<file path="src/rtl/fir_ctrl_pkg.sv">
// fir_ctrl_pkg
// Shared definitions for the FIR control path: sequencer state encoding,
// default tap depth / MAC latency and the tap-address width helper.
// The sample-fetch, MAC and scheduler blocks all import this package so
// they agree on depth and latency.
package fir_ctrl_pkg;

  // Sequencer states
  typedef enum logic [2:0] {
    IDLE  = 3'd0,
    SHIFT = 3'd1,
    RUN   = 3'd2,
    DRAIN = 3'd3,
    HOLD  = 3'd4
  } ctrlState_t;

  // Default datapath shape shared across the FIR blocks
  localparam int DEF_S_DEPTH   = 29;
  localparam int DEF_MAC_LAT   = 2;
  localparam int DEF_CNT_WIDTH = 16;

  // Tap-address width; kept at least one bit so a single-tap build still
  // has a legal select port.
  function automatic int tapWidth(input int depth);
    int w;
    w = $clog2(depth);
    if (w < 1) begin
      w = 1;
    end else begin
      w = w;
    end
    return w;
  endfunction

endpackage

</file>
<file path="src/rtl/tap_counter.sv">
// tap_counter
// Loadable up-counter with a terminal-count flag.
// Ports:
//   clk      in   clock, all updates on posedge
//   reset    in   synchronous active-low reset, clears the count
//   load     in   load loadVal (has priority over inc)
//   loadVal  in   WIDTH value loaded when load is high
//   inc      in   advance the count by one
//   count    out  WIDTH current count (registered)
//   tc       out  high while count equals MAX_VAL
module tap_counter #(
  parameter int WIDTH   = 5,
  parameter int MAX_VAL = 28
) (
  input  logic             clk,
  input  logic             reset,
  input  logic             load,
  input  logic [WIDTH-1:0] loadVal,
  input  logic             inc,
  output logic [WIDTH-1:0] count,
  output logic             tc
);

  localparam logic [WIDTH-1:0] MAX_L = WIDTH'(MAX_VAL);

  logic [WIDTH-1:0] countR;

  // Count register: load wins over increment, otherwise hold
  always_ff @(posedge clk) begin
    if (!reset) begin
      countR <= '0;
    end else if (load) begin
      countR <= loadVal;
    end else if (inc) begin
      countR <= countR + WIDTH'(1);
    end else begin
      countR <= countR;
    end
  end

  assign count = countR;
  assign tc    = (countR == MAX_L);

endmodule

</file>
<file path="src/rtl/fir_tap_scheduler.sv">
// fir_tap_scheduler
// Control sequencer for the time-multiplexed FIR datapath. Per sample:
// SHIFT (pull one I/Q sample into the tap registers), RUN (walk the shared
// MAC across every tap), DRAIN (wait out the MAC pipeline), HOLD (present
// the result with a valid/ready handshake).
// Ports:
//   clk        in   sole clock
//   reset      in   synchronous active-low reset
//   enable     in   permits a new sample to start (looked at in IDLE only)
//   empty      in   registered empty flag from sample fetch
//   can_shift  out  one-cycle pulse moving the FIFO head into the taps
//   tap_idx    out  tap-mux select / coefficient ROM address
//   mac_clear  out  load instead of accumulate (tap 0 only)
//   mac_en     out  MAC issue strobe
//   out_valid  out  accumulator result valid
//   out_ready  in   downstream accepts the result
//   busy       out  high in every state except IDLE
//   frame_cnt  out  completed handshakes, wrapping
// All outputs are registered.
module fir_tap_scheduler
  import fir_ctrl_pkg::*;
#(
  parameter int S_DEPTH   = DEF_S_DEPTH,
  parameter int MAC_LAT   = DEF_MAC_LAT,
  parameter int CNT_WIDTH = DEF_CNT_WIDTH
) (
  input  logic                          clk,
  input  logic                          reset,
  input  logic                          enable,
  input  logic                          empty,
  output logic                          can_shift,
  output logic [tapWidth(S_DEPTH)-1:0]  tap_idx,
  output logic                          mac_clear,
  output logic                          mac_en,
  output logic                          out_valid,
  input  logic                          out_ready,
  output logic                          busy,
  output logic [CNT_WIDTH-1:0]          frame_cnt
);

  localparam int TAP_W     = tapWidth(S_DEPTH);
  localparam int DRAIN_W   = (MAC_LAT > 1) ? $clog2(MAC_LAT) : 1;
  localparam int DRAIN_MAX = (MAC_LAT > 0) ? (MAC_LAT - 1) : 0;
  localparam bit SKIP_DRAIN = (MAC_LAT == 0);

  ctrlState_t stateR;
  ctrlState_t nextStateS;

  logic                 canShiftR;
  logic                 macClearR;
  logic                 macEnR;
  logic                 outValidR;
  logic                 busyR;
  logic [CNT_WIDTH-1:0] frameCntR;

  logic [TAP_W-1:0]   tapCntS;
  logic               tapTcS;
  logic               tapLoadS;
  logic               drainTcS;
  logic               drainLoadS;
  // The drain phase only needs the terminal flag, not the count itself.
  logic [DRAIN_W-1:0] unusedDrainCnt;
  logic               handshakeS;

  // Counters sit at 0 outside their phase and advance only inside it; the
  // terminal cycle reloads 0 so tap_idx is already 0 on the exit cycle.
  assign tapLoadS   = !((stateR == RUN) && !tapTcS);
  assign drainLoadS = !((stateR == DRAIN) && !drainTcS);
  assign handshakeS = outValidR && out_ready;

  tap_counter #(
    .WIDTH   (TAP_W),
    .MAX_VAL (S_DEPTH - 1)
  ) uTapCnt (
    .clk     (clk),
    .reset   (reset),
    .load    (tapLoadS),
    .loadVal ({TAP_W{1'b0}}),
    .inc     (stateR == RUN),
    .count   (tapCntS),
    .tc      (tapTcS)
  );

  tap_counter #(
    .WIDTH   (DRAIN_W),
    .MAX_VAL (DRAIN_MAX)
  ) uDrainCnt (
    .clk     (clk),
    .reset   (reset),
    .load    (drainLoadS),
    .loadVal ({DRAIN_W{1'b0}}),
    .inc     (stateR == DRAIN),
    .count   (unusedDrainCnt),
    .tc      (drainTcS)
  );

  // Next-state decode
  always_comb begin
    nextStateS = stateR;
    case (stateR)
      IDLE: begin
        if (enable && !empty) begin
          nextStateS = SHIFT;
        end else begin
          nextStateS = IDLE;
        end
      end
      SHIFT: begin
        nextStateS = RUN;
      end
      RUN: begin
        if (tapTcS && SKIP_DRAIN) begin
          nextStateS = HOLD;
        end else if (tapTcS) begin
          nextStateS = DRAIN;
        end else begin
          nextStateS = RUN;
        end
      end
      DRAIN: begin
        if (drainTcS) begin
          nextStateS = HOLD;
        end else begin
          nextStateS = DRAIN;
        end
      end
      HOLD: begin
        if (handshakeS) begin
          nextStateS = IDLE;
        end else begin
          nextStateS = HOLD;
        end
      end
      default: begin
        nextStateS = IDLE;
      end
    endcase
  end

  // State register and outputs decoded from the next state, so every
  // strobe lines up with the state it belongs to. mac_clear is set on the
  // SHIFT->RUN edge, which is exactly when tap 0 is issued.
  always_ff @(posedge clk) begin
    if (!reset) begin
      stateR    <= IDLE;
      canShiftR <= 1'b0;
      macClearR <= 1'b0;
      macEnR    <= 1'b0;
      outValidR <= 1'b0;
      busyR     <= 1'b0;
      frameCntR <= '0;
    end else begin
      stateR    <= nextStateS;
      canShiftR <= (nextStateS == SHIFT);
      macClearR <= (stateR == SHIFT);
      macEnR    <= (nextStateS == RUN);
      outValidR <= (nextStateS == HOLD);
      busyR     <= (nextStateS != IDLE);
      if (handshakeS) begin
        frameCntR <= frameCntR + CNT_WIDTH'(1);
      end else begin
        frameCntR <= frameCntR;
      end
    end
  end

  assign can_shift = canShiftR;
  assign tap_idx   = tapCntS;
  assign mac_clear = macClearR;
  assign mac_en    = macEnR;
  assign out_valid = outValidR;
  assign busy      = busyR;
  assign frame_cnt = frameCntR;

endmodule
</file>
<file path="config.mk">
export PLATFORM = ihp-sg13g2
export DESIGN_NAME = fir_tap_scheduler
export DESIGN_NICKNAME = d
export VERILOG_FILES = /design/src/rtl/fir_ctrl_pkg.sv /design/src/rtl/tap_counter.sv /design/src/rtl/fir_tap_scheduler.sv
export SDC_FILE = /design/constraint.sdc
export NUM_CORES = 1
export LEC_CHECK = 0
export ABC_AREA = 0
export BUFFER_PORTS_ARGS = -buffer_cell sg13g2_buf_2
export CAP_MARGIN = 20
export CORE_MARGIN = 20
export CORE_UTILIZATION = 48
export DETAILED_ROUTE_END_ITERATION = 10
export PLACE_DENSITY_LB_ADDON = 0.1
export SETUP_SLACK_MARGIN = 0.4
export SLEW_MARGIN = 20
export SYNTH_ARGS = -nofsm -noshare
export SYNTH_HDL_FRONTEND = slang
export SYNTH_SLANG_ARGS = --single-unit
</file>
<file path="constraint.sdc">
create_clock -name clk -period 1.3 [get_ports clk]
set_input_delay 0.13 -clock clk [delete_from_list [all_inputs] [get_ports clk]]
set_output_delay 0.13 -clock clk [all_outputs]
set_load 0.03 [all_outputs]
</file>
# After elaboration in Yosys (flattened, before gate mapping)
# Cells that the tools add are included.
[classes]
n_addsub = 3
eq_ne = 8
mux = 5
n_reduce_logical = 11
[ops]
columns = ["op", "count"]
rows = [
  ["$add A16 B1 Y16 const B", 1],
  ["$pmux W3 S5", 1],
  ["$eq A3 B2 Y1 const B", 3],
  ["$eq A3 B1 Y1 const B", 2],
  ["$eq A3 B3 Y1 const B", 2],
  ["$mux W3", 2],
  ["$add A5 B1 Y5 const B", 1],
  ["$eq A5 B5 Y1 const B", 1],
  ["$logic_and A1 B1 Y1", 4],
  ["$reduce_and A2 Y1", 2],
  ["$logic_not A1 Y1", 3],
  ["$logic_not A3 Y1", 1],
  ["$reduce_bool A3 Y1", 1],
  ["$mux W1", 2],
  ["$add A1 B1 Y1 const B", 1],
]
[word_totals]
ff_bits = 30
input_bits = 5
elab_cells = 36

# Longest topological paths before layout
[logic_depth]
depth_word = 5
ltp_mapped = 6
mapped_depth_nobuf = 4

# Cells and area by module
# Synthesis repeated with hierarchy kept, for this count alone.
[hier_totals]
hier_cells = 158
hier_area_um2 = 2659.9
[modules_own_cells]
columns = ["mod", "instances", "cells_each", "area_per_inst_um2", "seq_area_each_um2"]
rows = [
  ["fir_tap_scheduler", 1, 118, 2050.2, 1126.7],
  ["tap_counter (uTapCnt)", 1, 33, 506.2, 244.9],
  ["tap_counter (uDrainCnt)", 1, 7, 103.4, 49.0],
]

# Worst setup path after synthesis
# No wires, ideal clock.
[synth_path]
path_type = "register to register"
startpoint = "register, netlist name stateR[2]"
endpoint = "register frameCntR[13] (netlist: frame_cnt[13])"
setup_time_ns = 0.122
arrival_ns = 1.038
required_time_ns = 1.178
setup_slack_ns = 0.140
stages_incl_launch_ff = 7
n_path_buf = 2
period_less_slack_ns = 1.160
cell_sequence = "dfrbpq_1 and4_1 buf_8 nand3_1 buf_4 nor3_2 mux2_1"
[synth_rtl]
columns = ["item", "line_no", "text"]
rows = [
  ["end signal, assigned", "fir_tap_scheduler.sv:160", "frameCntR <= frameCntR + CNT_WIDTH'(1);"],
  ["end signal, assigned", "fir_tap_scheduler.sv:162", "frameCntR <= frameCntR;"],
  ["end, declared", "fir_tap_scheduler.sv:54", "logic [CNT_WIDTH-1:0] frameCntR;"],
]

# Final worst setup path
[layout_path]
startpoint = "register frameCntR[0] (netlist: frame_cnt[0])"
endpoint = "register frameCntR[12] (netlist: frame_cnt[12])"
[layout_via]
elab_chain_cells = 1
[layout_rtl]
columns = ["item", "line_no"]
rows = [
  ["$add A16 B1 Y16", "fir_tap_scheduler.sv:160"],
]
# Every way passes these cells.
# A chain may end at the register's enable or synchronous reset.

==> flow_metrics.tcl <==
set metrics [dict create \
    run_status "finished clean" \
    tapCellCount 0 \
    maxSlewViolCount 0 \
    hold_path.class "in -> reg" \
    drive_gt1_share_pct 32.3 \
    max-cap-violations 0 \
    finalWeightedCongestion 0.483 \
    reg2reg_slack_ns 0.29 \
    rows 18 \
    top_cells_by_count_synth "dfrbpq_1 (29), nor2_1 (19), and2_1 (8), nand3_1 (8), nand4_1 (8)" \
    ys_seq_elements 29 \
    design.portCount 31 \
    floorplan.initialDensity_pct 51.9 \
    place_hpwl_mm 3.54 \
    cts_tree "done" \
    final_setup_violation_count 0 \
    numPortBuffers 30 \
    design_power_total_mw 1.82 \
    clock_latency_ns 0.22 \
    synthCells 140 \
    max_fanout_violation_count 0 \
    post_synth.cell_area_avg_sq_um 18.3 \
    route.detailed.vias_per_inst 5.11 \
    tightest_slew_ns 0.168 \
    route.vias.total 1282 \
    gr-total-overflow 0 \
    clock_slew_at_reported_path_ffs_ns 0.03 \
    grt_start_max_net_pins 9 \
    grt_first_pass_wirelength_mm 7.57 \
    startpoint_class "flop" \
    synth.yosys.seq_area_share_pct 55.5 \
    fin_tns_setup_ns 0 \
    root_buffer "buf_4" \
    track_usage_pct 5.81 \
    die-area_sq_mm 0.0128 \
    post_synth_main_area_contributors "dfrbpq_1 (55%), nor2_1 (5.4%), xnor2_1 (4.0%)" \
    number_of_global_route_vias_before_repair 1223 \
    cts.sink_count 29 \
    predominant_post_synthesis_flop_cell "dfrbpq_1" \
    yosysUniqueCellTypes 28 \
    r2r-start "frame_cnt[0]" \
    ctsLongestPathBuffers 2 \
    startpoint "frame_cnt[0]" \
    leakage_nw 102 \
    r2r_end "frame_cnt[12]" \
    drt_first_iter_violations 61 \
    worstRegToRegCells 6 \
    dr.pass1.iters 4 \
    synth_area_leader_cell "dfrbpq_1" \
    cp_data_required_time_ns 1.39 \
    antenna_cells 0 \
    fp.coreArea_sq_mm 0.00493 \
    min_period_ns 1.01 \
    synth.cell_area_sq_mm 0.00256 \
    grt_antenna_before_repair 0 \
    worst-path-max-fanout 6 \
    crit_type "reg -> reg" \
    ir_drop_v 0.0130 \
    postRouteWirelength_mm 5.18 \
    fp.dieW_um 113 \
    synthMostInstantiatedCell "dfrbpq_1" \
    p_per_area_mw_per_mm2 504 \
    fp.dieH_um 113 \
    clock_skew_ns 0.00700 \
    detail_route.wl_per_cell_um 20.6 \
    ctsHtreeMaxLevel 3 \
    max_freq_ghz 0.986 \
    critical_path.endpoint_type "flop" \
    rsz0062_at_grt "yes" \
    synth_top_cell_area_share_pct 55.5 \
    final_antenna_net_count 0 \
    max_slew_margin_pct 93.3 \
    arrival_ns 1.10 \
    detail_route.drc_violations 0 \
    endpoints_failing_hold 0 \
    cts_made_buffers 9 \
    final_core_utilization_pct 73.4 \
    ys_warn_count 1 \
    area.growth.synth_to_final_pct 41.2 \
    finalNetCount 251 \
    period_utilisation_layout_pct 78.0 \
    cts_hold_buffers 0 \
    critical_path.endpoint "frame_cnt[12]" \
]
==> worst max-delay path: stages (launching register included) <==
cell and delay, ns:
dfrbpq_2 0.19, and4_1 0.21, nand3_1 0.10, buf_4 0.11
buf_1 0.08, or3_1 0.14, a21oi_2 0.07
==> report_power, final <==
part,internal [mW],switching (mW)
combinational,0.0249,0.0502
clock,0.294,0.217
sequential,1.23,0.00765
total,1.55,0.275
==> layout make-up <==
type,count,area [sq um]
repair buffers,70,637
multi-input cells,99,1090
inverters,8,47.2
fillers,240,1310
clock inverters,3,16.3
flip-flops and latches,29,1460
tie cells,29,210
clock buffers,13,160
==> routing by layer <==
metal | part of all wire (%) | vias up | routed length [um] | GRT usage, %
Metal1 | - | 697 | - | -
Metal5 | 0 | - | 0 | 0
Metal2 | 58 | 567 | 2980 | 16.4
Metal4 | 2.0 | 0 | 105 | 0
Metal3 | 40 | 18 | 2090 | 7.93
==> state kept, by name (all words and copies together) (netlist names) <==
name	cells
can_shift	1
mac_clear	1
uTapCnt.count	5
uDrainCnt.count	1
frame_cnt	16
stateR	3
mac_en	1
busy	1
==> cell families after synthesis <==
group                     after synthesis  share of synthesized area, %
and+or+nand+nor                        71                          26.8
DFF                                    29                          55.5
AOI/OAI and AO/OA                      13                          4.89
xor gates and xnor gates               13                          7.37
buffers and inverters                  11                          3.82
muxes                                   2                          1.42
other                                   1                         0.283
==> what timing repair did <==
action,in CTS,in global routing
setup endpoints to repair,17,20
pin swaps,13,18
resized for setup,10,16
setup buffers,16,18
==> metrics by stage <==
| step | cells | area [sq um] | hold WS [ns] | setup slack, ns |
|---|---|---|---|---|
| floorplan | 168 | 2790 | 0.217 | 0.237 |
| global placement | 201 | 3060 | 0.281 | 0.273 |
| detailed placement | 201 | 3060 | 0.284 | 0.220 |
| CTS | 233 | 3420 | 0.0892 | 0.335 |
| global route | 251 | 3620 | 0.0889 | 0.235 |
| finish | 251 | 3620 | 0.104 | 0.286 |
==> cell usage in the layout (no fill, tap or decap), types with 3 or more instances in the layout <==
master,n
nor2_1,16
buf_2,32
a21oi_1,4
dfrbpq_1,9
tiehi,29
xor2_1,6
o21ai_1,5
buf_1,36
nand3_1,8
nand2_1,5
xnor2_1,7
dfrbpq_2,20
buf_8,3
inv_1,9
nor2_2,3
nand4_1,8
and2_1,8
buf_4,12
and4_1,3
or3_1,5
==> how the worst min path moves through the flow <==
stage / from / end / slack, ns / cells after the start
finish: enable / can_shift / 0.10 / 3
floorplan: reset / stateR[0] / 0.22 / 1
CTS: enable / can_shift / 0.09 / 3
global placement: uDrainCnt.count / uDrainCnt.count / 0.28 / 1
detailed placement: uDrainCnt.count / uDrainCnt.count / 0.28 / 1
global route: enable / can_shift / 0.09 / 3
Power figures use the tool's default switching activity.
